Note: the PDK is modified. The flow below ran on ASAP7 with modified .lib files, in which the cells' delays, pin capacitances and power were randomly rescaled. The results are therefore not those of the original ASAP7. The other PDK files (.lef, .gds, wire RC) are unchanged.

### src/rtl/cmos_bringup_ctrl_pkg.sv
`default_nettype none
// ============================================================================
// cmos_bringup_ctrl_pkg : state codes and constant helpers for the OV5640 bring-up sequencer
// Revision: 1.0
// ============================================================================
package cmos_bringup_ctrl_pkg;

  localparam int STATE_W = 3;

  typedef enum logic [STATE_W-1:0] {
    S_PWDN   = 3'd0,
    S_RST    = 3'd1,
    S_SETTLE = 3'd2,
    S_CFG    = 3'd3,
    S_LOCK   = 3'd4,
    S_RUN    = 3'd5,
    S_FAIL   = 3'd6
  } state_t;

  function automatic int max_int(input int a, input int b);
    return (a > b) ? a : b;
  endfunction

endpackage
`default_nettype wire

### src/rtl/cmos_vsync_sync.sv
`default_nettype none
// ============================================================================
// cmos_vsync_sync : two-flop synchroniser for raw sensor vsync plus rising-edge pulse
// Revision: 1.0
// ============================================================================
module cmos_vsync_sync (
  input  logic clk,
  input  logic rst,
  input  logic async_in,
  output logic rise_o
);

  logic r_meta;
  logic r_sync;
  logic r_sync_d;

  always_ff @(posedge clk) begin
    if (rst) begin
      r_meta   <= 1'b0;
      r_sync   <= 1'b0;
      r_sync_d <= 1'b0;
    end else begin
      r_meta   <= async_in;
      r_sync   <= r_meta;
      r_sync_d <= r_sync;
    end
  end

  // Built only from flops, so the pulse is one clean clk wide
  assign rise_o = r_sync & ~r_sync_d;

endmodule
`default_nettype wire

### src/rtl/cmos_bringup_ctrl.sv
`default_nettype none
// ============================================================================
// cmos_bringup_ctrl : OV5640 power-up, config supervision and vsync lock sequencer.
// Optional frame counter output enabled by macro CMOS_BRINGUP_FRAME_CNT_EN.
// Revision: 1.0
// ============================================================================
module cmos_bringup_ctrl
  import cmos_bringup_ctrl_pkg::*;
#(
  parameter int PWDN_CYCLES   = 50_000,
  parameter int RST_CYCLES    = 50_000,
  parameter int SETTLE_CYCLES = 1_000_000,
  parameter int MAX_RETRY     = 3,
  parameter int LOCK_FRAMES   = 4,
  parameter int VS_TIMEOUT    = 4_000_000
) (
  input  logic               clk,
  input  logic               rst,
  input  logic               restart,
  input  logic               cfg_done,
  input  logic               cfg_error,
  input  logic               cmos_vsync,
  output logic               cmos_pwdn,
  output logic               cmos_rst_n,
  output logic               cfg_rst,
  output logic               stream_en,
  output logic               locked,
  output logic               fail,
  output logic [3:0]         retry_cnt,
  output logic [STATE_W-1:0] state_o
`ifdef CMOS_BRINGUP_FRAME_CNT_EN
  ,
  output logic [15:0]        frame_cnt
`endif
);

  localparam int c_max_cyc = max_int(max_int(PWDN_CYCLES, RST_CYCLES),
                                     max_int(SETTLE_CYCLES, VS_TIMEOUT));
  localparam int c_cnt_w   = $clog2(c_max_cyc) + 1;
  localparam int c_edge_w  = $clog2(LOCK_FRAMES) + 1;

  localparam logic [c_cnt_w-1:0]  c_pwdn_last   = c_cnt_w'(PWDN_CYCLES - 1);
  localparam logic [c_cnt_w-1:0]  c_rst_last    = c_cnt_w'(RST_CYCLES - 1);
  localparam logic [c_cnt_w-1:0]  c_settle_last = c_cnt_w'(SETTLE_CYCLES - 1);
  localparam logic [c_cnt_w-1:0]  c_to_last     = c_cnt_w'(VS_TIMEOUT - 1);
  localparam logic [c_edge_w-1:0] c_edge_last   = c_edge_w'(LOCK_FRAMES - 1);

  state_t              r_state;
  logic [c_cnt_w-1:0]  r_dly_cnt;
  logic [c_cnt_w-1:0]  r_to_cnt;
  logic [c_edge_w-1:0] r_edge_cnt;
  logic [3:0]          r_retry;

  logic       w_vs_rise;
  logic       w_in_watch;
  logic       w_last_edge;
  logic       w_retry_evt;
  logic       w_retry_fail;
  logic [3:0] w_retry_nx;

  cmos_vsync_sync u_vsync_sync (
    .clk      (clk),
    .rst      (rst),
    .async_in (cmos_vsync),
    .rise_o   (w_vs_rise)
  );

  assign w_in_watch   = (r_state == S_LOCK) || (r_state == S_RUN);
  assign w_last_edge  = (r_edge_cnt == c_edge_last);
  assign w_retry_nx   = r_retry + 4'd1;
  assign w_retry_fail = (w_retry_nx >= 4'(MAX_RETRY));
  // Config error (beats a simultaneous done) or a vsync gap; an edge on the last timeout cycle still counts
  assign w_retry_evt  = ((r_state == S_CFG) && cfg_error) ||
                        (w_in_watch && !w_vs_rise && (r_to_cnt == c_to_last));

  always_ff @(posedge clk) begin
    if (rst) begin
      r_state    <= S_PWDN;
      r_dly_cnt  <= '0;
      r_to_cnt   <= '0;
      r_edge_cnt <= '0;
      r_retry    <= '0;
      cmos_pwdn  <= 1'b1;
      cmos_rst_n <= 1'b0;
      cfg_rst    <= 1'b1;
      stream_en  <= 1'b0;
      locked     <= 1'b0;
      fail       <= 1'b0;
    end else begin
      // Pin outputs trail the state register by one clock; stream_en is gated on leaving RUN instead
      cmos_pwdn  <= (r_state == S_PWDN) || (r_state == S_FAIL);
      cmos_rst_n <= (r_state inside {S_SETTLE, S_CFG, S_LOCK, S_RUN});
      cfg_rst    <= (r_state inside {S_PWDN, S_RST, S_SETTLE, S_FAIL});
      locked     <= (r_state == S_RUN);
      fail       <= (r_state == S_FAIL);
      stream_en  <= 1'b0;

      if (restart) begin
        r_state    <= S_PWDN;
        r_dly_cnt  <= '0;
        r_to_cnt   <= '0;
        r_edge_cnt <= '0;
        r_retry    <= '0;
      end else if (w_retry_evt) begin
        r_state    <= w_retry_fail ? S_FAIL : S_PWDN;
        r_retry    <= w_retry_nx;
        r_dly_cnt  <= '0;
        r_to_cnt   <= '0;
        r_edge_cnt <= '0;
      end else begin
        case (r_state)
          S_PWDN: begin
            if (r_dly_cnt == c_pwdn_last) begin
              r_dly_cnt <= '0;
              r_state   <= S_RST;
            end else begin
              r_dly_cnt <= r_dly_cnt + 1'b1;
            end
          end
          S_RST: begin
            if (r_dly_cnt == c_rst_last) begin
              r_dly_cnt <= '0;
              r_state   <= S_SETTLE;
            end else begin
              r_dly_cnt <= r_dly_cnt + 1'b1;
            end
          end
          S_SETTLE: begin
            if (r_dly_cnt == c_settle_last) begin
              r_dly_cnt <= '0;
              r_state   <= S_CFG;
            end else begin
              r_dly_cnt <= r_dly_cnt + 1'b1;
            end
          end
          S_CFG: begin
            if (cfg_done) begin
              r_state    <= S_LOCK;
              r_to_cnt   <= '0;
              r_edge_cnt <= '0;
            end
          end
          S_LOCK: begin
            if (w_vs_rise) begin
              r_to_cnt <= '0;
              if (w_last_edge) begin
                r_state <= S_RUN;
              end else begin
                r_edge_cnt <= r_edge_cnt + 1'b1;
              end
            end else begin
              r_to_cnt <= r_to_cnt + 1'b1;
            end
          end
          S_RUN: begin
            stream_en <= 1'b1;
            if (w_vs_rise) begin
              r_to_cnt <= '0;
            end else begin
              r_to_cnt <= r_to_cnt + 1'b1;
            end
          end
          S_FAIL: begin
            r_state <= S_FAIL;
          end
          default: begin
            r_state <= S_PWDN;
          end
        endcase
      end
    end
  end

  assign retry_cnt = r_retry;
  assign state_o   = r_state;

`ifdef CMOS_BRINGUP_FRAME_CNT_EN
  logic [15:0] r_frame_cnt;

  // The edge that completes the lock is the reference point, not a counted frame
  always_ff @(posedge clk) begin
    if (rst) begin
      r_frame_cnt <= '0;
    end else if (!restart && w_vs_rise) begin
      if ((r_state == S_LOCK) && w_last_edge) begin
        r_frame_cnt <= '0;
      end else if (r_state == S_RUN) begin
        r_frame_cnt <= r_frame_cnt + 16'd1;
      end
    end
  end

  assign frame_cnt = r_frame_cnt;
`endif

endmodule
`default_nettype wire
### config.mk
export PLATFORM = asap7
export DESIGN_NAME = cmos_bringup_ctrl
export DESIGN_NICKNAME = d
export VERILOG_FILES = /design/src/rtl/cmos_bringup_ctrl_pkg.sv /design/src/rtl/cmos_vsync_sync.sv /design/src/rtl/cmos_bringup_ctrl.sv
export SDC_FILE = /design/constraint.sdc
export NUM_CORES = 1
export LEC_CHECK = 0
export BC_NLDM_LIB_FILES = /design/modified/asap7sc7p5t_AO_RVT_FF_nldm_211120.lib /design/modified/asap7sc7p5t_INVBUF_RVT_FF_nldm_220122.lib /design/modified/asap7sc7p5t_OA_RVT_FF_nldm_211120.lib /design/modified/asap7sc7p5t_SIMPLE_RVT_FF_nldm_211120.lib /design/modified/asap7sc7p5t_SEQ_RVT_FF_nldm_220123.lib
export BUFFER_PORTS_ARGS = -buffer_cell BUFx2_ASAP7_75t_R
export CORE_MARGIN = 1
export CORE_UTILIZATION = 56
export CORNER = BC
export DETAILED_ROUTE_END_ITERATION = 7
export PLACE_DENSITY = 0.76
export SLEW_MARGIN = 20
export SYNTH_ARGS = -nofsm -noshare
export SYNTH_HDL_FRONTEND = slang
export SYNTH_HIERARCHICAL = 1
export SYNTH_MINIMUM_KEEP_SIZE = 0
export SYNTH_SLANG_ARGS = --single-unit
### constraint.sdc
# times in ps, capacitances in fF
create_clock -name clk -period 800 [get_ports clk]
set_input_delay 200 -clock clk [delete_from_list [all_inputs] [get_ports clk]]
set_output_delay 200 -clock clk [all_outputs]
set_load 1 [all_outputs]
### asap7_excerpts/config.mk
# Excerpt of asap7/config.mk
# The design's config.mk overrides what is set with ?=.
export DONT_USE_CELLS          = *x1p*_ASAP7* *xp*_ASAP7*
export DONT_USE_CELLS          += SDF* ICG*
export IO_PLACER_H             ?= M4
export IO_PLACER_V             ?= M5
export PLACE_DENSITY ?= 0.60
export MIN_ROUTING_LAYER       ?= M2
export MIN_CLK_ROUTING_LAYER   ?= M4
export MAX_ROUTING_LAYER       ?= M7
### asap7_excerpts/tech.lef
# Excerpt of asap7/lef/asap7_tech_1x_201209.lef
LAYER M2
  TYPE ROUTING ;
  DIRECTION HORIZONTAL ;
  WIDTH 0.018 ;
  PITCH 0.045 0.036 ;
END M2
LAYER M3
  TYPE ROUTING ;
  DIRECTION VERTICAL ;
  PITCH 0.036 ;
  WIDTH 0.018 ;
END M3
LAYER M4
  TYPE ROUTING ;
  DIRECTION HORIZONTAL ;
  PITCH 0.048 ;
  WIDTH 0.024 ;
END M4
LAYER M5
  TYPE ROUTING ;
  DIRECTION VERTICAL ;
  PITCH 0.048 ;
  WIDTH 0.024 ;
END M5
LAYER M6
  TYPE ROUTING ;
  DIRECTION HORIZONTAL ;
  PITCH 0.064 ;
  WIDTH 0.032 ;
END M6
LAYER M7
  TYPE ROUTING ;
  DIRECTION VERTICAL ;
  PITCH 0.064 ;
  WIDTH 0.032 ;
  TYPE ROUTING ;
  DIRECTION VERTICAL ;
END M7
# Excerpt of asap7/lef/asap7sc7p5t_28_R_1x_220121a.lef
SITE asap7sc7p5t
  CLASS CORE ;
  SIZE 0.054 BY 0.270 ;
END asap7sc7p5t
### asap7_excerpts/setRC.tcl
# Excerpt of asap7/setRC.tcl
# kohm/um and fF/um, for estimates until the routed wires are extracted.
set_layer_rc -layer M2 -resistance 4.62311E-02 -capacitance 1.84542E-01
set_layer_rc -layer M3 -resistance 3.63251E-02 -capacitance 1.53955E-01
set_layer_rc -layer M4 -resistance 2.03083E-02 -capacitance 1.89434E-01
set_layer_rc -layer M5 -resistance 1.93005E-02 -capacitance 1.71593E-01
set_layer_rc -layer M6 -resistance 1.18619E-02 -capacitance 1.76146E-01
set_layer_rc -layer M7 -resistance 1.25311E-02 -capacitance 1.47030E-01
set_wire_rc -signal -resistance 3.23151E-02 -capacitance 1.73323E-01
set_wire_rc -clock -resistance 5.13971E-02 -capacitance 1.44549E-01
### asap7_excerpts/modified/cells.lib
/* Modified .lib (not the original ASAP7 values) */
/* Excerpt of the modified library that the flow read. Cells: for some kinds of gate, the type with
   the most total area after synthesis of the first run. Some cells of the worst setup path after
   layout of the first run are included. Delay tables are given for some arcs of that path, cut to
   the rows and columns near its slews and loads. Where several tables fit an arc's edges, the
   slowest sets its delay; tables that set no delay on this path are left out. Further tables are
   examples, with their first few index points only. Units and nominal conditions, the same in each
   file, are given once. Other cells, attributes and tables are omitted. */
/* /design/modified/asap7sc7p5t_AO_RVT_FF_nldm_211120.lib (modified) */
library (asap7sc7p5t_AO_RVT_FF_nldm_211120) {
  delay_model : table_lookup;
  capacitive_load_unit (1,ff);
  leakage_power_unit : "1pW";
  time_unit : "1ps";
  voltage_unit : "1V";
  nom_voltage : 0.77;
  lu_table_template (delay_template_7x7_x1) {
    variable_1 : input_net_transition;
    variable_2 : total_output_net_capacitance;
  }
  cell (AO21x1_ASAP7_75t_R) {
    area : 0.08748;
    leakage_power () {
      value : 83.6554;
    }
    pin (Y) {
      direction : output;
      function : "(A1 * A2) + (B)";
      max_capacitance : 46.08;
      timing () {
        related_pin : "A1";
        timing_sense : positive_unate;
        timing_type : combinational;
        cell_rise (delay_template_7x7_x1) {
          index_1 ("5, 10");
          index_2 ("0.72, 1.44, 2.88");
          values ( \
            "18.2121, 21.5719, 27.5897", \
            "19.5089, 22.8741, 28.884" \
          );
        }
      }
    }
    pin (A1) {
      direction : input;
      capacitance : 0.892812;
    }
    pin (A2) {
      direction : input;
      capacitance : 0.913209;
    }
    pin (B) {
      direction : input;
      capacitance : 0.913627;
    }
  }
}
/* /design/modified/asap7sc7p5t_INVBUF_RVT_FF_nldm_220122.lib (modified) */
library (asap7sc7p5t_INVBUF_RVT_FF_nldm_211120) {
  lu_table_template (delay_template_7x7_x1) {
    variable_1 : input_net_transition;
    variable_2 : total_output_net_capacitance;
  }
  cell (BUFx2_ASAP7_75t_R) {
    area : 0.0729;
    leakage_power () {
      value : 92.1973;
    }
    pin (Y) {
      direction : output;
      function : "A";
      max_capacitance : 92.16;
      timing () {
        related_pin : "A";
        timing_sense : positive_unate;
        timing_type : combinational;
        cell_rise (delay_template_7x7_x1) {
          index_1 ("5, 10, 20");
          index_2 ("1.44, 2.88");
          values ( \
            "17.1962, 20.2954", \
            "19.2625, 22.3537", \
            "22.9243, 25.9963" \
          );
        }
      }
    }
    pin (A) {
      direction : input;
      capacitance : 0.652057;
    }
  }
  cell (INVx1_ASAP7_75t_R) {
    area : 0.04374;
    leakage_power () {
      value : 35.2255;
    }
    pin (Y) {
      direction : output;
      function : "!A";
      max_capacitance : 46.08;
      timing () {
        related_pin : "A";
        timing_sense : negative_unate;
        timing_type : combinational;
        cell_rise (delay_template_7x7_x1) {
          index_1 ("5, 10, 20");
          index_2 ("0.72, 1.44, 2.88");
          values ( \
            "4.37585, 6.03971, 9.29781", \
            "5.62111, 7.45655, 10.7", \
            "7.38339, 9.82141, 13.6632" \
          );
        }
      }
    }
    pin (A) {
      direction : input;
      capacitance : 0.752088;
    }
  }
}
/* /design/modified/asap7sc7p5t_OA_RVT_FF_nldm_211120.lib (modified) */
library (asap7sc7p5t_OA_RVT_FF_nldm_211120) {
  lu_table_template (delay_template_7x7_x1) {
    variable_1 : input_net_transition;
    variable_2 : total_output_net_capacitance;
  }
  cell (OA211x2_ASAP7_75t_R) {
    area : 0.11664;
    pin (Y) {
      direction : output;
      function : "(A1 * B * C) + (A2 * B * C)";
      max_capacitance : 92.16;
      timing () {
        related_pin : "B";
        timing_sense : positive_unate;
        timing_type : combinational;
        when : "(A1 * A2 * C)";
        cell_fall (delay_template_7x7_x1) {
          index_1 ("40, 80, 160");
          index_2 ("1.44, 2.88, 5.76");
          values ( \
            "55.491, 59.7337, 66.5577", \
            "72.5378, 77.1079, 84.2658", \
            "97.2663, 102.357, 110.122" \
          );
        }
      }
    }
    pin (A1) {
      direction : input;
      capacitance : 0.795514;
    }
    pin (A2) {
      direction : input;
      capacitance : 0.838516;
    }
    pin (B) {
      direction : input;
      capacitance : 0.642415;
    }
    pin (C) {
      direction : input;
      capacitance : 0.657474;
    }
  }
  cell (OAI21x1_ASAP7_75t_R) {
    area : 0.11664;
    leakage_power () {
      value : 103.479;
    }
    pin (Y) {
      direction : output;
      function : "(!A1 * !A2) + (!B)";
      max_capacitance : 46.08;
    }
    pin (A1) {
      direction : input;
      capacitance : 1.82164;
    }
    pin (A2) {
      direction : input;
      capacitance : 1.58601;
    }
    pin (B) {
      direction : input;
      capacitance : 2.02697;
    }
  }
}
/* /design/modified/asap7sc7p5t_SIMPLE_RVT_FF_nldm_211120.lib (modified) */
library (asap7sc7p5t_SIMPLE_RVT_FF_nldm_250407) {
  lu_table_template (delay_template_7x7) {
    variable_1 : input_net_transition;
    variable_2 : total_output_net_capacitance;
  }
  power_lut_template (power_template_7x7) {
    variable_1 : input_transition_time;
    variable_2 : total_output_net_capacitance;
  }
  cell (AND3x1_ASAP7_75t_R) {
    area : 0.08748;
    cell_leakage_power : 115.423;
    leakage_power () {
      value : 115.423;
    }
    pin (Y) {
      direction : output;
      function : "(A * B * C)";
      max_capacitance : 46.08;
      timing () {
        related_pin : "C";
        timing_sense : positive_unate;
        timing_type : combinational;
        cell_fall (delay_template_7x7) {
          index_1 ("40, 80, 160");
          index_2 ("5.76, 11.52, 23.04");
          values ( \
            "32.2101, 45.4802, 71.8538", \
            "37.8943, 51.1792, 77.6145", \
            "45.9676, 59.2226, 85.6369" \
          );
        }
      }
      internal_power () {
        related_pin : "C";
        rise_power (power_template_7x7) {
          index_1 ("5, 10, 20");
          index_2 ("0.72, 1.44, 2.88");
          values ( \
            "0.191926, 0.197138, 0.203428", \
            "0.186267, 0.191423, 0.197732", \
            "0.181016, 0.184389, 0.190009" \
          );
        }
      }
    }
    pin (A) {
      direction : input;
      capacitance : 0.692521;
    }
    pin (B) {
      direction : input;
      capacitance : 0.649194;
    }
    pin (C) {
      direction : input;
      capacitance : 0.684142;
    }
  }
  cell (NAND2x1_ASAP7_75t_R) {
    area : 0.08748;
    cell_leakage_power : 140.204;
    leakage_power () {
      value : 140.204;
    }
    pin (Y) {
      direction : output;
      function : "(!A) + (!B)";
      max_capacitance : 46.08;
      timing () {
        related_pin : "A";
        timing_sense : negative_unate;
        timing_type : combinational;
        cell_rise (delay_template_7x7) {
          index_1 ("5, 10, 20");
          index_2 ("0.72, 1.44");
          values ( \
            "9.61613, 12.0989", \
            "11.6485, 14.1462", \
            "15.2449, 18.2167" \
          );
        }
      }
    }
    pin (A) {
      direction : input;
      capacitance : 1.21925;
    }
    pin (B) {
      direction : input;
      capacitance : 1.22102;
    }
  }
  cell (NOR2x1_ASAP7_75t_R) {
    area : 0.08748;
    cell_leakage_power : 81.195;
    leakage_power () {
      value : 81.195;
    }
    pin (Y) {
      direction : output;
      function : "(!A * !B)";
      max_capacitance : 46.08;
      timing () {
        related_pin : "A";
        timing_sense : negative_unate;
        timing_type : combinational;
        cell_rise (delay_template_7x7) {
          index_1 ("5, 10");
          index_2 ("0.72, 1.44");
          values ( \
            "6.17799, 7.89804", \
            "7.28769, 9.06264" \
          );
        }
      }
    }
    pin (A) {
      direction : input;
      capacitance : 1.40538;
    }
    pin (B) {
      direction : input;
      capacitance : 1.42441;
    }
  }
  cell (OR3x1_ASAP7_75t_R) {
    area : 0.08748;
    cell_leakage_power : 85.1838;
    leakage_power () {
      value : 85.1838;
    }
    pin (Y) {
      direction : output;
      function : "(A) + (B) + (C)";
      max_capacitance : 46.08;
    }
    pin (A) {
      direction : input;
      capacitance : 0.790971;
    }
    pin (B) {
      direction : input;
      capacitance : 0.741956;
    }
    pin (C) {
      direction : input;
      capacitance : 0.781984;
    }
  }
  cell (OR5x1_ASAP7_75t_R) {
    area : 0.11664;
    pin (Y) {
      direction : output;
      function : "(A) + (B) + (C) + (D) + (E)";
      max_capacitance : 46.08;
      timing () {
        related_pin : "B";
        timing_sense : positive_unate;
        timing_type : combinational;
        cell_fall (delay_template_7x7) {
          index_1 ("10, 20, 40");
          index_2 ("5.76, 11.52");
          values ( \
            "64.9111, 85.9787", \
            "67.8807, 88.9554", \
            "73.8348, 94.9707" \
          );
        }
      }
    }
    pin (A) {
      direction : input;
      capacitance : 0.686481;
    }
    pin (B) {
      direction : input;
      capacitance : 0.632198;
    }
    pin (C) {
      direction : input;
      capacitance : 0.629774;
    }
    pin (D) {
      direction : input;
      capacitance : 0.630265;
    }
    pin (E) {
      direction : input;
      capacitance : 0.679595;
    }
  }
  cell (XOR2x2_ASAP7_75t_R) {
    area : 0.16038;
    cell_leakage_power : 157.72;
    leakage_power () {
      value : 157.72;
    }
    pin (Y) {
      direction : output;
      function : "(A * !B) + (!A * B)";
      max_capacitance : 92.16;
      timing () {
        related_pin : "A";
        timing_sense : non_unate;
        timing_type : combinational;
        cell_rise (delay_template_7x7) {
          index_1 ("5, 10");
          index_2 ("1.44, 2.88, 5.76");
          values ( \
            "35.4411, 39.4075, 46.1596", \
            "37.6923, 41.6651, 48.4159" \
          );
        }
      }
      internal_power () {
        related_pin : "B";
        rise_power (power_template_7x7) {
          index_1 ("5, 10");
          index_2 ("1.44, 2.88, 5.76");
          values ( \
            "0.748239, 0.756054, 0.768947", \
            "0.741154, 0.750548, 0.76075" \
          );
        }
      }
    }
    pin (A) {
      direction : input;
      capacitance : 1.22487;
    }
    pin (B) {
      direction : input;
      capacitance : 1.33054;
    }
  }
}
/* /design/modified/asap7sc7p5t_SEQ_RVT_FF_nldm_220123.lib (modified) */
library (asap7sc7p5t_SEQ_RVT_FF_nldm_220123) {
  lu_table_template (delay_template_7x7) {
    variable_1 : input_net_transition;
    variable_2 : total_output_net_capacitance;
  }
  power_lut_template (passive_power_template_7x1) {
    variable_1 : input_transition_time;
  }
  cell (DFFHQNx1_ASAP7_75t_R) {
    area : 0.2916;
    leakage_power () {
      value : 215.498;
    }
    pin (QN) {
      direction : output;
      function : "IQN";
      max_capacitance : 46.08;
      timing () {
        related_pin : "CLK";
        timing_sense : non_unate;
        timing_type : rising_edge;
        cell_fall (delay_template_7x7) {
          index_1 ("20, 40");
          index_2 ("5.76, 11.52");
          values ( \
            "48.1068, 61.1248", \
            "51.5561, 64.565" \
          );
        }
      }
    }
    pin (CLK) {
      direction : input;
      capacitance : 0.605532;
      internal_power () {
        when : "(!D * !QN)";
        fall_power (passive_power_template_7x1) {
          index_1 ("5, 10, 20");
          values ( \
            "0.70074, 0.695084, 0.69005" \
          );
        }
      }
    }
    pin (D) {
      direction : input;
      capacitance : 0.720766;
    }
    ff (IQN,IQNN) {
      clocked_on : "CLK";
      next_state : "!D";
    }
  }
}
# results with the modified .lib
Yosys cells after proc, flatten, opt, wreduce, memory -nomap -nowiden
Cells that the tools add are included.

Bits in registers: 65. Input port bits: 6. Output and inout port bits: 13. Word-level logic and storage cells: 81.

Add/subtract/negate cells: 4. Magnitude comparators: 1. Eq/ne operators: 20. Multiplexer cells: 20. Bitwise operators: 2. Reduce and logical (&&, ||, !) cells: 20.

Operators with widths (count): 23-bit two-way mux (4); 23-bit case mux with 2 select lines (2); 23-bit by 1-bit adder with 23-bit output (second input constant) (2); 3-bit two-way mux (11); 23-bit by 16-bit == test with 1-bit output (second input constant) (1); 23-bit by 20-bit == test with 1-bit output (second input constant) (1); 23-bit by 22-bit == test with 1-bit output (second input constant) (1); 3-bit case mux with 7 select lines (1); 3-bit by 2-bit == test with 1-bit output (second input constant) (3); 3-bit == test (second input constant) (3); 3-bit by 2-bit inequality test with 1-bit output (second input constant) (3); 3-bit inequality test (second input constant) (3); 2-bit inequality test (second input constant) (4); 4-bit nonzero test (2); 7-bit AND reduction (1); 3-bit case mux with 2 select lines (1); 2-bit nonzero test (3); 2-bit OR reduction (3); 4-bit by 1-bit adder with 4-bit output (second input constant) (1); 4-bit by 2-bit greater-or-equal comparator with 1-bit output (second input constant) (1); 4-bit AND reduction (1); 3-bit by 1-bit adder with 3-bit output (second input constant) (1); 3-bit by 1-bit == test with 1-bit output (second input constant) (1); 1-bit logical AND (3); other kinds (8) (10).

Longest topological paths before layout
Gate-level depths: netlist of the first run.

Depth in word-level cells: 8. Mapped depth: 9. Depth with buffers taken out: 7.

Modules after synthesis
Netlist of the first run, hierarchy kept.

By module, submodules not included: cmos_bringup_ctrl (times used 1, cells each 354, area each 46.189 um^2, seq. area each 18.079 um^2); cmos_vsync_sync (times used 1, cells each 9, area each 1.385 um^2, seq. area each 0.875 um^2).

Worst setup path before layout of the first run
No wires, ideal clock.

Path kind: in2reg. Start point: input cfg_done. End point: register r_to_cnt[22]. Library setup time: 13.3 ps. Arrival time: 442.3 ps. Data required time: 786.7 ps. Slack: 344.4 ps. Stages on the path: 7. Buffers on the path: 1. Cell sequence: INVx1 OR4x1 AO211x2 BUFx2 OR5x1 XOR2x2 AND2x2.

Cells in the longest elaborated chain, start to end: 2.

RTL lines: start: declaration (line cmos_bringup_ctrl.sv:20) `input logic cfg_done,`; 2-bit inequality test (no line); 2-bit AND reduction (no line); end signal: assignment (line cmos_bringup_ctrl.sv:152) `r_to_cnt <= r_to_cnt + 1'b1;`; end signal: assignment (line cmos_bringup_ctrl.sv:160) `r_to_cnt <= r_to_cnt + 1'b1;`; end: declaration (line cmos_bringup_ctrl.sv:50) `logic [c_cnt_w-1:0] r_to_cnt;`.

No other way between the ends. A chain may end at the register's enable or synchronous reset.

Final worst setup path of the first run
Start point: register r_to_cnt[0]. End point: register r_dly_cnt[17].

Cells in the longest elaborated chain, start to end: 4.

RTL lines: 23-bit by 22-bit == test with 1-bit output (line cmos_bringup_ctrl.sv:74) `(w_in_watch && !w_vs_rise && (r_to_cnt == c_to_last));`; 1-bit logical AND (line cmos_bringup_ctrl.sv:74); 1-bit logical OR (line cmos_bringup_ctrl.sv:73) `assign w_retry_evt = ((r_state == S_CFG) && cfg_error) ||`; 3-bit OR reduction (no line); end signal: assignment (line cmos_bringup_ctrl.sv:117) `r_dly_cnt <= r_dly_cnt + 1'b1;`; end signal: assignment (line cmos_bringup_ctrl.sv:125) `r_dly_cnt <= r_dly_cnt + 1'b1;`; end signal: assignment (line cmos_bringup_ctrl.sv:133) `r_dly_cnt <= r_dly_cnt + 1'b1;`; end: declaration (line cmos_bringup_ctrl.sv:49) `logic [c_cnt_w-1:0] r_dly_cnt;`.

No other way between the ends.

The excerpt's cells in the synthesized netlist of the first run
Cells by type: DFFHQNx1 (count 65, area of all instances 18.954 um^2); AND3x1 (count 36, area of all instances 3.149 um^2); XOR2x2 (count 18, area of all instances 2.887 um^2); NAND2x1 (count 24, area of all instances 2.100 um^2); OR3x1 (count 24, area of all instances 2.100 um^2); OAI21x1 (count 14, area of all instances 1.633 um^2); INVx1 (count 29, area of all instances 1.268 um^2); AO21x1 (count 14, area of all instances 1.225 um^2); OR5x1 (count 9, area of all instances 1.050 um^2); NOR2x1 (count 11, area of all instances 0.962 um^2); OA211x2 (count 8, area of all instances 0.933 um^2); BUFx2 (count 12, area of all instances 0.875 um^2); types not in the excerpt (18) (count 99, area of all instances 10.439 um^2); all cells (count 363, area of all instances 47.575 um^2).

Slew, load and delay along the final worst setup path of the first run
Loads are pin plus wire capacitance. Wire resistance can move a delay away from a plain table lookup.

Path kind: reg2reg. Clock arrival at the launching flip-flop: 67.1 ps.

Arcs: DFFHQNx1 (arc CLK->QN, edge in and out rise->fall, input wire delay 0.0 ps, slew at the input 38.9 ps, load capacitance 5.86 fF, arc delay 51.4 ps); OR3x1 (arc A->Y, edge in and out fall->fall, input wire delay 0.3 ps, slew at the input 35.0 ps, load capacitance 2.16 fF, arc delay 43.0 ps); OR5x1 (arc D->Y, edge in and out fall->fall, input wire delay 0.3 ps, slew at the input 23.7 ps, load capacitance 3.64 fF, arc delay 63.7 ps); OR5x1 (arc B->Y, edge in and out fall->fall, input wire delay 0.5 ps, slew at the input 39.3 ps, load capacitance 10.08 fF, arc delay 87.9 ps); AND3x1 (arc C->Y, edge in and out fall->fall, input wire delay 2.7 ps, slew at the input 88.6 ps, load capacitance 21.04 fF, arc delay 70.3 ps); OA21x2 (arc B->Y, edge in and out fall->fall, input wire delay 5.6 ps, slew at the input 115.5 ps, load capacitance 8.03 fF, arc delay 61.2 ps); OA211x2 (arc B->Y, edge in and out fall->fall, input wire delay 1.0 ps, slew at the input 40.3 ps, load capacitance 0.91 fF, arc delay 54.0 ps).

Arrival time: 509.1 ps. Data required time: 864.6 ps. Slack: 355.6 ps.

# results with the modified .lib
==> run summary, run 1 <==
The worst setup path is launched from a flip-flop. For the final routed database, the setup TNS stands at 0 ps. The via count of the first global-routing pass was 2867; the standard-cell row count was 33. The relative area change from synthesis to final layout is 7.84%. After synthesis, the cell types taking the most area are DFFHQNx1 (40%), AND3x1 (6.6%), XOR2x2 (6.1%). Subtracting the final worst setup slack from the clock period gives 444 ps. Number of setup buffers added after CTS: 0. The CTS H-tree depth is 3. TritonCTS built the clock tree. 19 I/O pins were placed. The stage delay of the slowest cell on the critical path is 88 ps, and the clock sink count is 65.

Summing all multi-input logic gate instances after layout gives 25.9 µm². In this run the standard cell core region covers 81.8 µm². The floorplan die width came out at 11.2 µm. The cell leakage power was 44.2 nW; the maximum buffer depth of the clock tree was 2. Walking the worst path, the cells encountered are OR3x1 > OR5x1 > OR5x1 > AND3x1 > OA21x2 > OA211x2. Required time reported for the critical path endpoint: 865 ps. The synthesized netlist contains 30 unique library cells.

The final hold violation count was 0. The number of nets in the synthesized netlist is 369. In this run, synthesis produced a sequential element count of 65. The fraction of the core area covered by cells at the end of the flow was 0.627; the pin count of the biggest net entering global routing was 25. The pre-antenna-repair detailed-routing pass consisted of 4 iterations. For the final weighted congestion in routability-driven placement, the log shows 0.534. In this run the vertical extent of the chip is 11.2 µm.

Data arrives at the worst endpoint at 509 ps. Detailed routing placed a total of 352 µm of wire on M3. The tools report the initial core utilization as 0.582. The number of gates resized after CTS was 0. The path class of the tightest hold or removal check is flip-flop to flip-flop. Portion of the post-synthesis area used by sequential elements: 0.398. The remaining design rule violation count is 0, and the final-report setup violation count is 0. The logs give 0 for the number of max-slew violations in the final report and 0 for the number of maximum-capacitance constraint violations.

After legalization and detailed placement, the total HPWL measured 506 µm. The most common cell in the netlist was DFFHQNx1. Summing all placed instances gives a cell area of 49.5 µm². The tools report the worst relative slew slack as 0.569. The largest fanout of any net on the critical path came out at 24. At the pin with the least slew margin, the transition time is 138 ps. After the last flow step, the layout net total stands at 382. After synthesis, the mean cell area works out to 0.131 µm². The period utilization is 0.556, and the vias after detailed routing is 3081. The largest total area in the synthesized netlist belongs to DFFHQNx1. Setup repair after global routing left no endpoint under its margin. The worst setup path is of the flip-flop to flip-flop kind.

The run gives 48 µm as the length of routed M4 wiring. In the final routing, the length of wire on M2 measures 310 µm. Among all flip-flop cells after synthesis, the most frequent one is DFFHQNx1.

Synthesis produced 363 cells. After detailed routing, the number of vias per cell comes to 6.89. The final instance area was 51.3 µm²; the post-synthesis instance area was 47.6 µm².

The die covers 126 µm². Clock latency on the worst-skew pair, taken at its later pin, is 68 ps. The tightest hold path in the finished design has a slack of 31.8 ps.

The run gives 1.24 mV as the maximum vdd ir drop. Share of flip-flops with an asynchronous set or reset: 0. The logs give 6.84 ps for the setup skew after layout and 0 for the overall overflow remaining after global route. Timing would allow up to 2250 MHz. The slowest stage of the critical path is the OR5x1 cell. The routed wire length per instance is 1.62 µm, and the CTS buffer count is 9. The area share of the leading cell type in the synthesized netlist was 0.398. Global-route usage over all layers: 0.0741. After synthesis, the most frequently instantiated cells are DFFHQNx1 (65), AND3x1 (36), AND2x2 (29), INVx1 (29).

Buffers inserted to repair hold after CTS numbered 0. The final antenna diode count is 0, and the count of buffers inserted at the top-level ports is 18. The first global-routing pass estimated 1240 µm of wire. After the first detailed-routing iteration, the DRC count stood at 86. Clock-pin slew on the worst setup and hold paths: 39 ps. Among the stages of the critical path, the cell type that occurs most often is OR5x1. After detailed routing, the total wire length is 725 µm.

The worst setup path is captured at a flip-flop. The count of nets left with antenna violations once routing finished came out at 0. The fraction of final layout cells with drive strength greater than 1 was 0.328. Across the whole layout, storage elements account for 19.0 µm². The post-route total power is 0.000201 W. The run gives 33 as the total of warnings raised by yosys. Power spread over the standard cell area amounts to 3910 nW/µm². For the fill cell total of the finished layout, the log shows 442.

In this run the clock root is driven by a BUFx2. The run finished with clean final reports.
[kinds of logic after synthesis]
logic type | Yosys count | synth area share
buffers and inverters | 47 | 0.0567
and+or+nand+nor | 174 | 0.338
AOI/OAI and AO/OA | 54 | 0.129
xor gates and xnor gates | 23 | 0.0775
DFF | 65 | 0.398
[where the power goes]
| group | switching [W] | total, W | internal [W] |
|---|---|---|---|
| clock network | 0.0000522 | 0.0000785 | 0.0000263 |
| logic | 0.00000337 | 0.00000439 | 0.000000999 |
| registers | 0.000000567 | 0.000118 | 0.000117 |
| total | 0.0000561 | 0.000201 | 0.000145 |
[worst max-delay path: cells and delay by family, from the launching register on]
kind	cells	cell delay [ps]
simple gates	4	265
compound gates	2	115
flops	1	51
[flip-flops by register name, indices dropped and copies added (netlist names), 3 cells and up]
register / flops
r_dly_cnt: 23
r_edge_cnt: 3
r_to_cnt: 23
retry_cnt: 4
state_o: 3
[placed cells by master (no fill, tap or decap)]
cell	count
NOR3x1	2
BUFx12	1
OR4x2	1
OR4x1	13
BUFx4f	2
DFFHQNx1	65
AO211x2	1
AOI21x1	6
AND4x1	4
OR5x1	9
BUFx2	28
BUFx24	1
AND3x1	36
INVx1	29
OA21x2	8
AND2x2	29
AND5x1	4
INVx5	1
INVx3	1
XNOR2x2	5
NOR2x1	11
OR3x1	24
OA211x2	8
INVx2	2
AND2x4	1
OAI21x1	14
AO21x1	14
XOR2x2	18
OR2x2	16
AO31x2	2
AO221x1	1
NAND2x1	24
[final timing paths]
| path | start | end | slack [ps] | cells past startpoint |
|---|---|---|---|---|
| worst max-delay path | r_to_cnt[0] | r_dly_cnt[17] | 356 | 6 |
| worst min-delay path | u_vsync_sync/r_sync | u_vsync_sync/r_sync_d | 32 | 1 |
| worst max register to register | r_to_cnt[0] | r_dly_cnt[17] | 356 | 6 |
| worst min register to register | u_vsync_sync/r_sync | u_vsync_sync/r_sync_d | 32 | 1 |
[stage by stage]
step	instances	worst slack, ps
after global placement	431	329
after floorplan	363	344
final	447	356
after global routing	447	343
after CTS	447	357
after detailed placement	431	326
[layer usage]
| layer | global-route usage | vias to the layer above | part of all wire |
|---|---|---|---|
| M1 | - | 1275 | - |
| M3 | 0.147 | 122 | 0.49 |
| M6 | 0 | 0 | 0 |
| M5 | 0.0198 | 0 | 0.018 |
| M7 | 0 | - | 0 |
| M2 | 0.170 | 1669 | 0.43 |
| M4 | 0.0242 | 15 | 0.066 |
[cell type report]
class | instances | area share
Clock inverter | 2 | 0.00341
Sequential cell | 65 | 0.369
Inverter | 31 | 0.0270
Clock buffer | 14 | 0.0318
Multi-Input combinational cell | 251 | 0.505
Timing Repair Buffer | 18 | 0.0256
Tap cell | 66 | 0.0375
Note: power is estimated with default switching activity, not from simulation.
==> run 2: changes to the inputs <==
CORE_UTILIZATION = 55   (was 56)
PLACE_DENSITY = 0.78   (was 0.76)
clock period = 400 ps   (was 800 ps; I/O delays follow)
# results with the modified .lib
==> run 2 against run 1 <==
  * First-iteration DRC count increased by 41%
  * Setup slack got worse by 320 ps
  * Clock-buffer cell count increased by 1
  * Sequential cell count unchanged
  * Cell count increased by 1.6%
  * Total power increased by 110%
  * Cell area increased by 1.5%
  * Wire length decreased by 0.28%
  * Non-clock buffer count increased by 5
  * Combinational power increased by 100%
  * Clock skew decreased by 0.084 ps
  * Largest power group unchanged
  * Highest routed layer unchanged
==> run summary, run 2 (synthesis gave the netlist of run 1 again) <==
The clock insertion delay at the later pin of the skew report was 67 ps (about the same); the power per cell area was 7930 nW/µm² (+100%). The global-route usage over all layers is 0.0736 (-0.000511), and the final hold violation count is 0 (unchanged). Type of destination of the critical path: a flip-flop. The setup skew after layout is 6.75 ps (-0.0836 ps). The required time reported for the critical path endpoint is 463 ps (-402 ps).

The library cell used most frequently in the layout, excluding fill and tap cells, is DFFHQNx1. For the final antenna diode count, the log shows 0 (unchanged). Pin slew with the least headroom to its limit: 91.8 ps (-46.0 ps). The run gives 354 µm (+0.57%) as the M3 wire length.

For the cell leakage power, the log shows 45.2 nW (+2.3%). The fill cell total of the finished layout came out at 429 (-2.9%). The CTS H-tree depth is 3 (unchanged). The remaining design rule violation count came out at 0 (unchanged). The clock sink count was 65 (unchanged); the via-per-instance ratio was 6.82 (-1.1%). The tools report the number of hold buffers added after cts as 0 (unchanged). Arrival time at the worst endpoint: 428 ps (-81 ps). The tools report the wire length after detailed routing as 723 µm (-0.28%).

The clock-pin slew on the worst setup and hold paths is 37 ps (-2 ps). For the placed wire-length estimate after detailed placement, the log shows 517 µm (+2.2%). For the standard-cell row count, the log shows 34 (+3.0%). The routed wire length per instance is 1.59 µm (-1.8%), and the clock period minus final worst setup slack is 365 ps (-79.1 ps). TritonCTS built the clock tree. The maximum buffer depth of the clock tree is 2 (unchanged).

The pin count of the biggest net entering global routing was 19 (-24%). Leaving out fill and tap cells, the most frequent cells in the layout are DFFHQNx1 (65), AND3x1 (36), INVx1 (29), AND2x2 (29), BUFx2 (28). For the initial core utilization, the log shows 0.561 (-0.0204).

For the length of routed M4 wiring, the log shows 36 µm (-25%). The min-delay analysis places its worst path in the category flip-flop to flip-flop. The number of search-and-repair iterations in the first detailed-routing pass was 2 (-2); the vias after detailed routing was 3095 (+0.45%).

The via count of the first global-routing pass was 2912 (+1.6%). The tools report the number of maximum-capacitance constraint violations as 0 (unchanged). The largest fanout of any net on the critical path was 13 (-46%). The overall overflow remaining after global route is 0 (unchanged).

The cell count of the worst reg-to-reg path works out to 6 (unchanged). The final net count was 387 (+1.3%); the count of buffers inserted at the top-level ports was 18 (unchanged). The achievable frequency was 2740 MHz (+22%); the minimum setup slack after placement was 25.5 ps (-300 ps).

For the M2 wire length, the log shows 311 µm (+0.32%). The final weighted congestion in routability-driven placement is 0.556 (+4.0%). The tools report the root buffer selected by CTS as BUFx2. The first-pass GRT wire length was 1230 µm (-0.73%); the number of setup buffers added after CTS was 0 (unchanged). Period utilization: 0.913 (+0.358).

The launching element type of the critical path is a flip-flop. The fraction of final layout cells with drive strength greater than 1 was 0.337 (+0.00870); the fraction of the core area covered by cells at the end of the flow was 0.614 (-0.0129). The worst setup path category was flip-flop to flip-flop. The number of instances on the worst hold path was 1 (unchanged); the die extent in y was 11.3 µm (+0.74%). The relative area change from synthesis to final layout was 9.47%; the die area was 128 µm² (+1.5%).

The sum of negative setup slack is 0 ps (unchanged). The worst relative slew slack came out at 0.713 (+0.144). The run finished with clean final reports. The floorplan die width came out at 11.3 µm (+0.74%).

In this run the top signal layer used is M5. The final-report setup violation count was 0 (unchanged); the number of max-slew violations in the final report was 0 (unchanged). The number of gates resized after CTS was 0 (unchanged). The area of the core came out at 84.8 µm² (+3.6%). The tools report the maximum vdd ir drop as 2.36 mV (+91%). The logs give 34.7 ps (-321 ps) for the worst path setup slack after routing and 121 (+41%) for the first-iteration detailed-routing DRC count. Post-route total power: 0.000413 W (+110%). Setup repair after global routing left no endpoint under its margin.

For the remaining number of nets flagged by the antenna check after routing, the log shows 0 (unchanged). For the CTS buffer count, the log shows 9 (unchanged). The tools report the I/O pin count as 19 (unchanged).

The minimum hold slack came out at 29.4 ps (-2.45 ps).
run 2: cell types whose count changed in the layout (fill, tap and decap cells not counted):
cell	delta
BUFx4f	-1
INVx3	-1
BUFx3	+5
BUFx12	+2
run 2: worst paths after layout:
path | slack, ps | start | to
min | 29 | u_vsync_sync/r_meta | u_vsync_sync/r_sync
max | 35 | r_to_cnt[0] | r_dly_cnt[17]
max reg2reg | 35 | r_to_cnt[0] | r_dly_cnt[17]
min reg2reg | 29 | u_vsync_sync/r_meta | u_vsync_sync/r_sync
run 2: report_power, final:
part | internal [W] | total (W) | switching (W)
clock | 0.0000656 | 0.000168 | 0.000103
combinational | 0.00000210 | 0.00000888 | 0.00000676
sequential | 0.000235 | 0.000236 | 0.00000113
run 2: layer usage:
layer,global-route usage,vias to the layer above
M3,0.142,109
M4,0.0274,26
M2,0.173,1675
M7,0,-
M1,-,1285
M6,0,0
M5,0.0178,0
run 2: critical path: stages (launching register included):
cell and delay [ps]:
DFFHQNx1 51, OR3x1 42, OR5x1 62, OR5x1 58, AND3x1 42, OA21x2 51, OA211x2 53
run 2: metrics by stage:
stage / instance area, µm² / cells
6_report: 52.1 / 454
2_1_floorplan: 47.6 / 363
5_1_grt: 52.1 / 454
4_1_cts: 52.1 / 454
3_5_place_dp: 50.0 / 438
3_3_place_gp: 50.0 / 438
run 2: area by class of cell:
type	instances	area (µm²)	share of cell area
multi-input cells	251	25.9	0.498
flip-flops and latches	65	19.0	0.364
inverters	31	1.39	0.0266
clock buffers	15	1.98	0.0381
clock inverters	1	0.102	0.00196
well taps	68	1.98	0.0381
repair buffers	23	1.75	0.0336
==> run 3: changes to the inputs <==
RECOVER_POWER = 25   (was unset)
# results with the modified .lib
==> run 3 against run 2 <==
  * Clock skew stayed put
  * Cell area about the same
  * Core utilization hardly changed
  * Wire length is the same
  * Sequential power is essentially flat
  * Die area did not move
  * Hold slack is the same
  * Critical endpoint unchanged
==> run summary, run 3 (synthesis gave the netlist of run 1 again) <==
The remaining design rule violation count is 0 (unchanged), and the fraction of final layout cells with drive strength greater than 1 is 0.334 (-0.00259). The run gives 0.022 (about the same) as the combinational group share of total power. The die extent in y is 11.3 µm (unchanged). The number of buffers and inverters on the critical path is 0 (unchanged). The final instance area was 52.1 µm² (about the same).

The final-report setup violation count was 0 (unchanged); the pin slew with the least headroom to its limit was 91.8 ps (-0.00223 ps). Setup repair after global routing left no endpoint under its margin. The maximum buffer depth of the clock tree is 2 (unchanged).

The run gives 0 (unchanged) as the number of maximum-capacitance constraint violations. The standard-cell row count is 34 (unchanged). The portion of total power attributed to sequential cells was 0.571 (about the same); the number of instances on the worst hold path was 1 (unchanged). The CTS H-tree depth is 3 (unchanged). The run gives 0 (unchanged) as the number of setup buffers added after CTS.

The period utilization was 0.913 (about the same); the achievable frequency was 2740 MHz (unchanged). Arrival time at the worst endpoint: 428 ps (about the same). The internal power is 0.000302 W (unchanged), and the via-per-instance ratio is 6.82 (unchanged). The count of buffers inserted at the top-level ports was 18 (unchanged).

The endpoint of the worst hold-timing path is u_vsync_sync/r_sync. For the number of search-and-repair iterations in the first detailed-routing pass, the log shows 2 (unchanged). Cell repeated most along the worst path: OR5x1. The clock-pin slew on the worst setup and hold paths works out to 37 ps (about the same).

The sum of negative setup slack was 0 ps (unchanged); the final hold violation count was 0 (unchanged). Among cell families on the critical path, the largest total delay comes from simple AND/OR/NAND/NOR gates. The tools report the final weighted congestion in routability-driven placement as 0.556 (unchanged). The area occupied by multi-input gates is 25.9 µm² (unchanged).

The minimum hold slack was 29.4 ps (unchanged). The tools report the final antenna diode count as 0 (unchanged). The tools report the endpoint of the most critical register-to-register path as r_dly_cnt[17]. The routed wire length per instance is 1.59 µm (unchanged).

TritonCTS built the clock tree. The logs give 0.561 (unchanged) for the initial core utilization and 19 (unchanged) for the pin count of the biggest net entering global routing. The setup path with the least slack is of type flip-flop to flip-flop.

The run gives 0.0736 (unchanged) as the global-route usage over all layers. The root buffer cell chosen for the clock tree is BUFx2. The run gives 0.408 (about the same) as the clock power share. The vias after detailed routing was 3095 (unchanged); the floorplan die width was 11.3 µm (unchanged). In the layout the commonest cells are DFFHQNx1 (65), AND3x1 (36), INVx1 (30), AND2x2 (29), BUFx2 (28).

The register-to-register setup slack was 35 ps (about the same). The number of max-slew violations in the final report is 0 (unchanged), and the I/O pin count is 19 (unchanged). The relative area change from synthesis to final layout is 9.44% (about the same), and the maximum vdd ir drop is 2.36 mV (unchanged). The run gives 0.713 (about the same) as the worst relative slew slack. In this run the worst hold path is classified as flip-flop to flip-flop.

The stage delay of the slowest cell on the critical path came out at 62 ps (about the same). The final net count is 387 (unchanged), and the cell area after placement is 50.0 µm² (unchanged). Cell leakage power: 45.2 nW (about the same).

The launch instance of the worst register-to-register path was r_to_cnt[0]. For the die area, the log shows 128 µm² (unchanged). The tools report the area of the core as 84.8 µm² (unchanged). The first-iteration detailed-routing DRC count is 121 (unchanged). The setup skew after layout is 6.75 ps (unchanged). The clock period minus final worst setup slack works out to 365 ps (+0.000100 ps). The cell count of the worst reg-to-reg path is 6 (unchanged), and the fill cell total of the finished layout is 429 (unchanged). The first-pass GRT wire length is 1230 µm (unchanged). Leaving out fill and tap cells, the most frequent cell in the layout is DFFHQNx1. The power per cell area is 7930 nW/µm² (about the same). The net switching power is 0.000111 W (unchanged). The tools report the sequential cell area in the final layout as 19.0 µm² (unchanged). The required time reported for the critical path endpoint was 463 ps (about the same); the number of gates resized after CTS was 0 (unchanged). The run gives 67 ps (about the same) as the clock insertion delay at the later pin of the skew report. The run gives 723 µm (unchanged) as the wire length after detailed routing. The worst hold path begins at u_vsync_sync/r_meta. The placed wire-length estimate after detailed placement is 517 µm (unchanged), and the overall overflow remaining after global route is 0 (unchanged).

The largest fanout of any net on the critical path is 13 (unchanged), and the CTS buffer count is 9 (unchanged). For the clock sink count, the log shows 65 (unchanged). The signal on the critical path passes through OR3x1 > OR5x1 > OR5x1 > AND3x1 > OA21x2 > OA211x2. STA classifies the critical path endpoint as a flip-flop. The flow ran to the end, and the final reports show no timing, DRC or antenna violations.

Among all stages on the critical path, the largest delay is contributed by OR5x1. The switching share of power came out at 0.268 (unchanged). The logs give 0 (unchanged) for the number of hold buffers added after cts and 2912 (unchanged) for the via count of the first global-routing pass.

The remaining number of nets flagged by the antenna check after routing came out at 0 (unchanged). STA classifies the critical path startpoint as a flip-flop.
-- run 3: per-stage QoR --
stage | instances | total power, W | util | setup slack (ps)
after floorplan | 363 | 0.000251 | - | 29.8
after global placement | 438 | 0.000254 | 0.590 | 29.0
after detailed placement | 438 | 0.000254 | 0.590 | 25.5
after CTS | 454 | 0.000415 | 0.614 | 36.7
after global routing | 454 | 0.000423 | 0.614 | 28.6
final | 454 | 0.000413 | 0.614 | 34.7
-- run 3: final cells by class --
class / instances / area share
flip-flops and latches: 65 / 0.364
clock buffers: 15 / 0.0381
repair buffers: 23 / 0.0336
clock inverters: 1 / 0.00196
well taps: 68 / 0.0381
multi-input cells: 251 / 0.498
inverters: 31 / 0.0263
-- run 3: power by group through the flow --
stage	clock, W	sequential (W)	combinational, W
3_3_place_gp	0	0.000245	0.00000878
6_report	0.000168	0.000236	0.00000888
2_1_floorplan	0	0.000244	0.00000701
4_1_cts	0.000171	0.000236	0.00000889
5_1_grt	0.000178	0.000236	0.00000935
3_5_place_dp	0	0.000245	0.00000888
-- run 3: worst max path at each step --
stage                       from       endpoint  cells after the start
finish               r_to_cnt[0]  r_dly_cnt[17]                      6
global route         r_to_cnt[0]  r_dly_cnt[17]                      6
CTS                  r_to_cnt[0]  r_dly_cnt[17]                      6
detailed placement      cfg_done    r_to_cnt[4]                      7
global placement        cfg_done   r_to_cnt[21]                      7
floorplan           r_dly_cnt[0]  r_dly_cnt[22]                      9
-- run 3: per-layer routing --
| metal | global-route usage | routed length, µm | share of wire | vias up |
|---|---|---|---|---|
| M1 | - | - | - | 1285 |
| M2 | 0.173 | 311 | 0.43 | 1675 |
| M3 | 0.142 | 354 | 0.49 | 109 |
| M4 | 0.0274 | 36 | 0.050 | 26 |
| M5 | 0.0178 | 20 | 0.028 | 0 |
| M6 | 0 | 0 | 0 | 0 |
| M7 | 0 | 0 | 0 | - |
-- run 3: worst register-to-register path: cells and delay by family (launching register included) --
kind / cells / stage delay [ps]
compound gates: 2 / 106
simple gates: 4 / 206
flops: 1 / 51
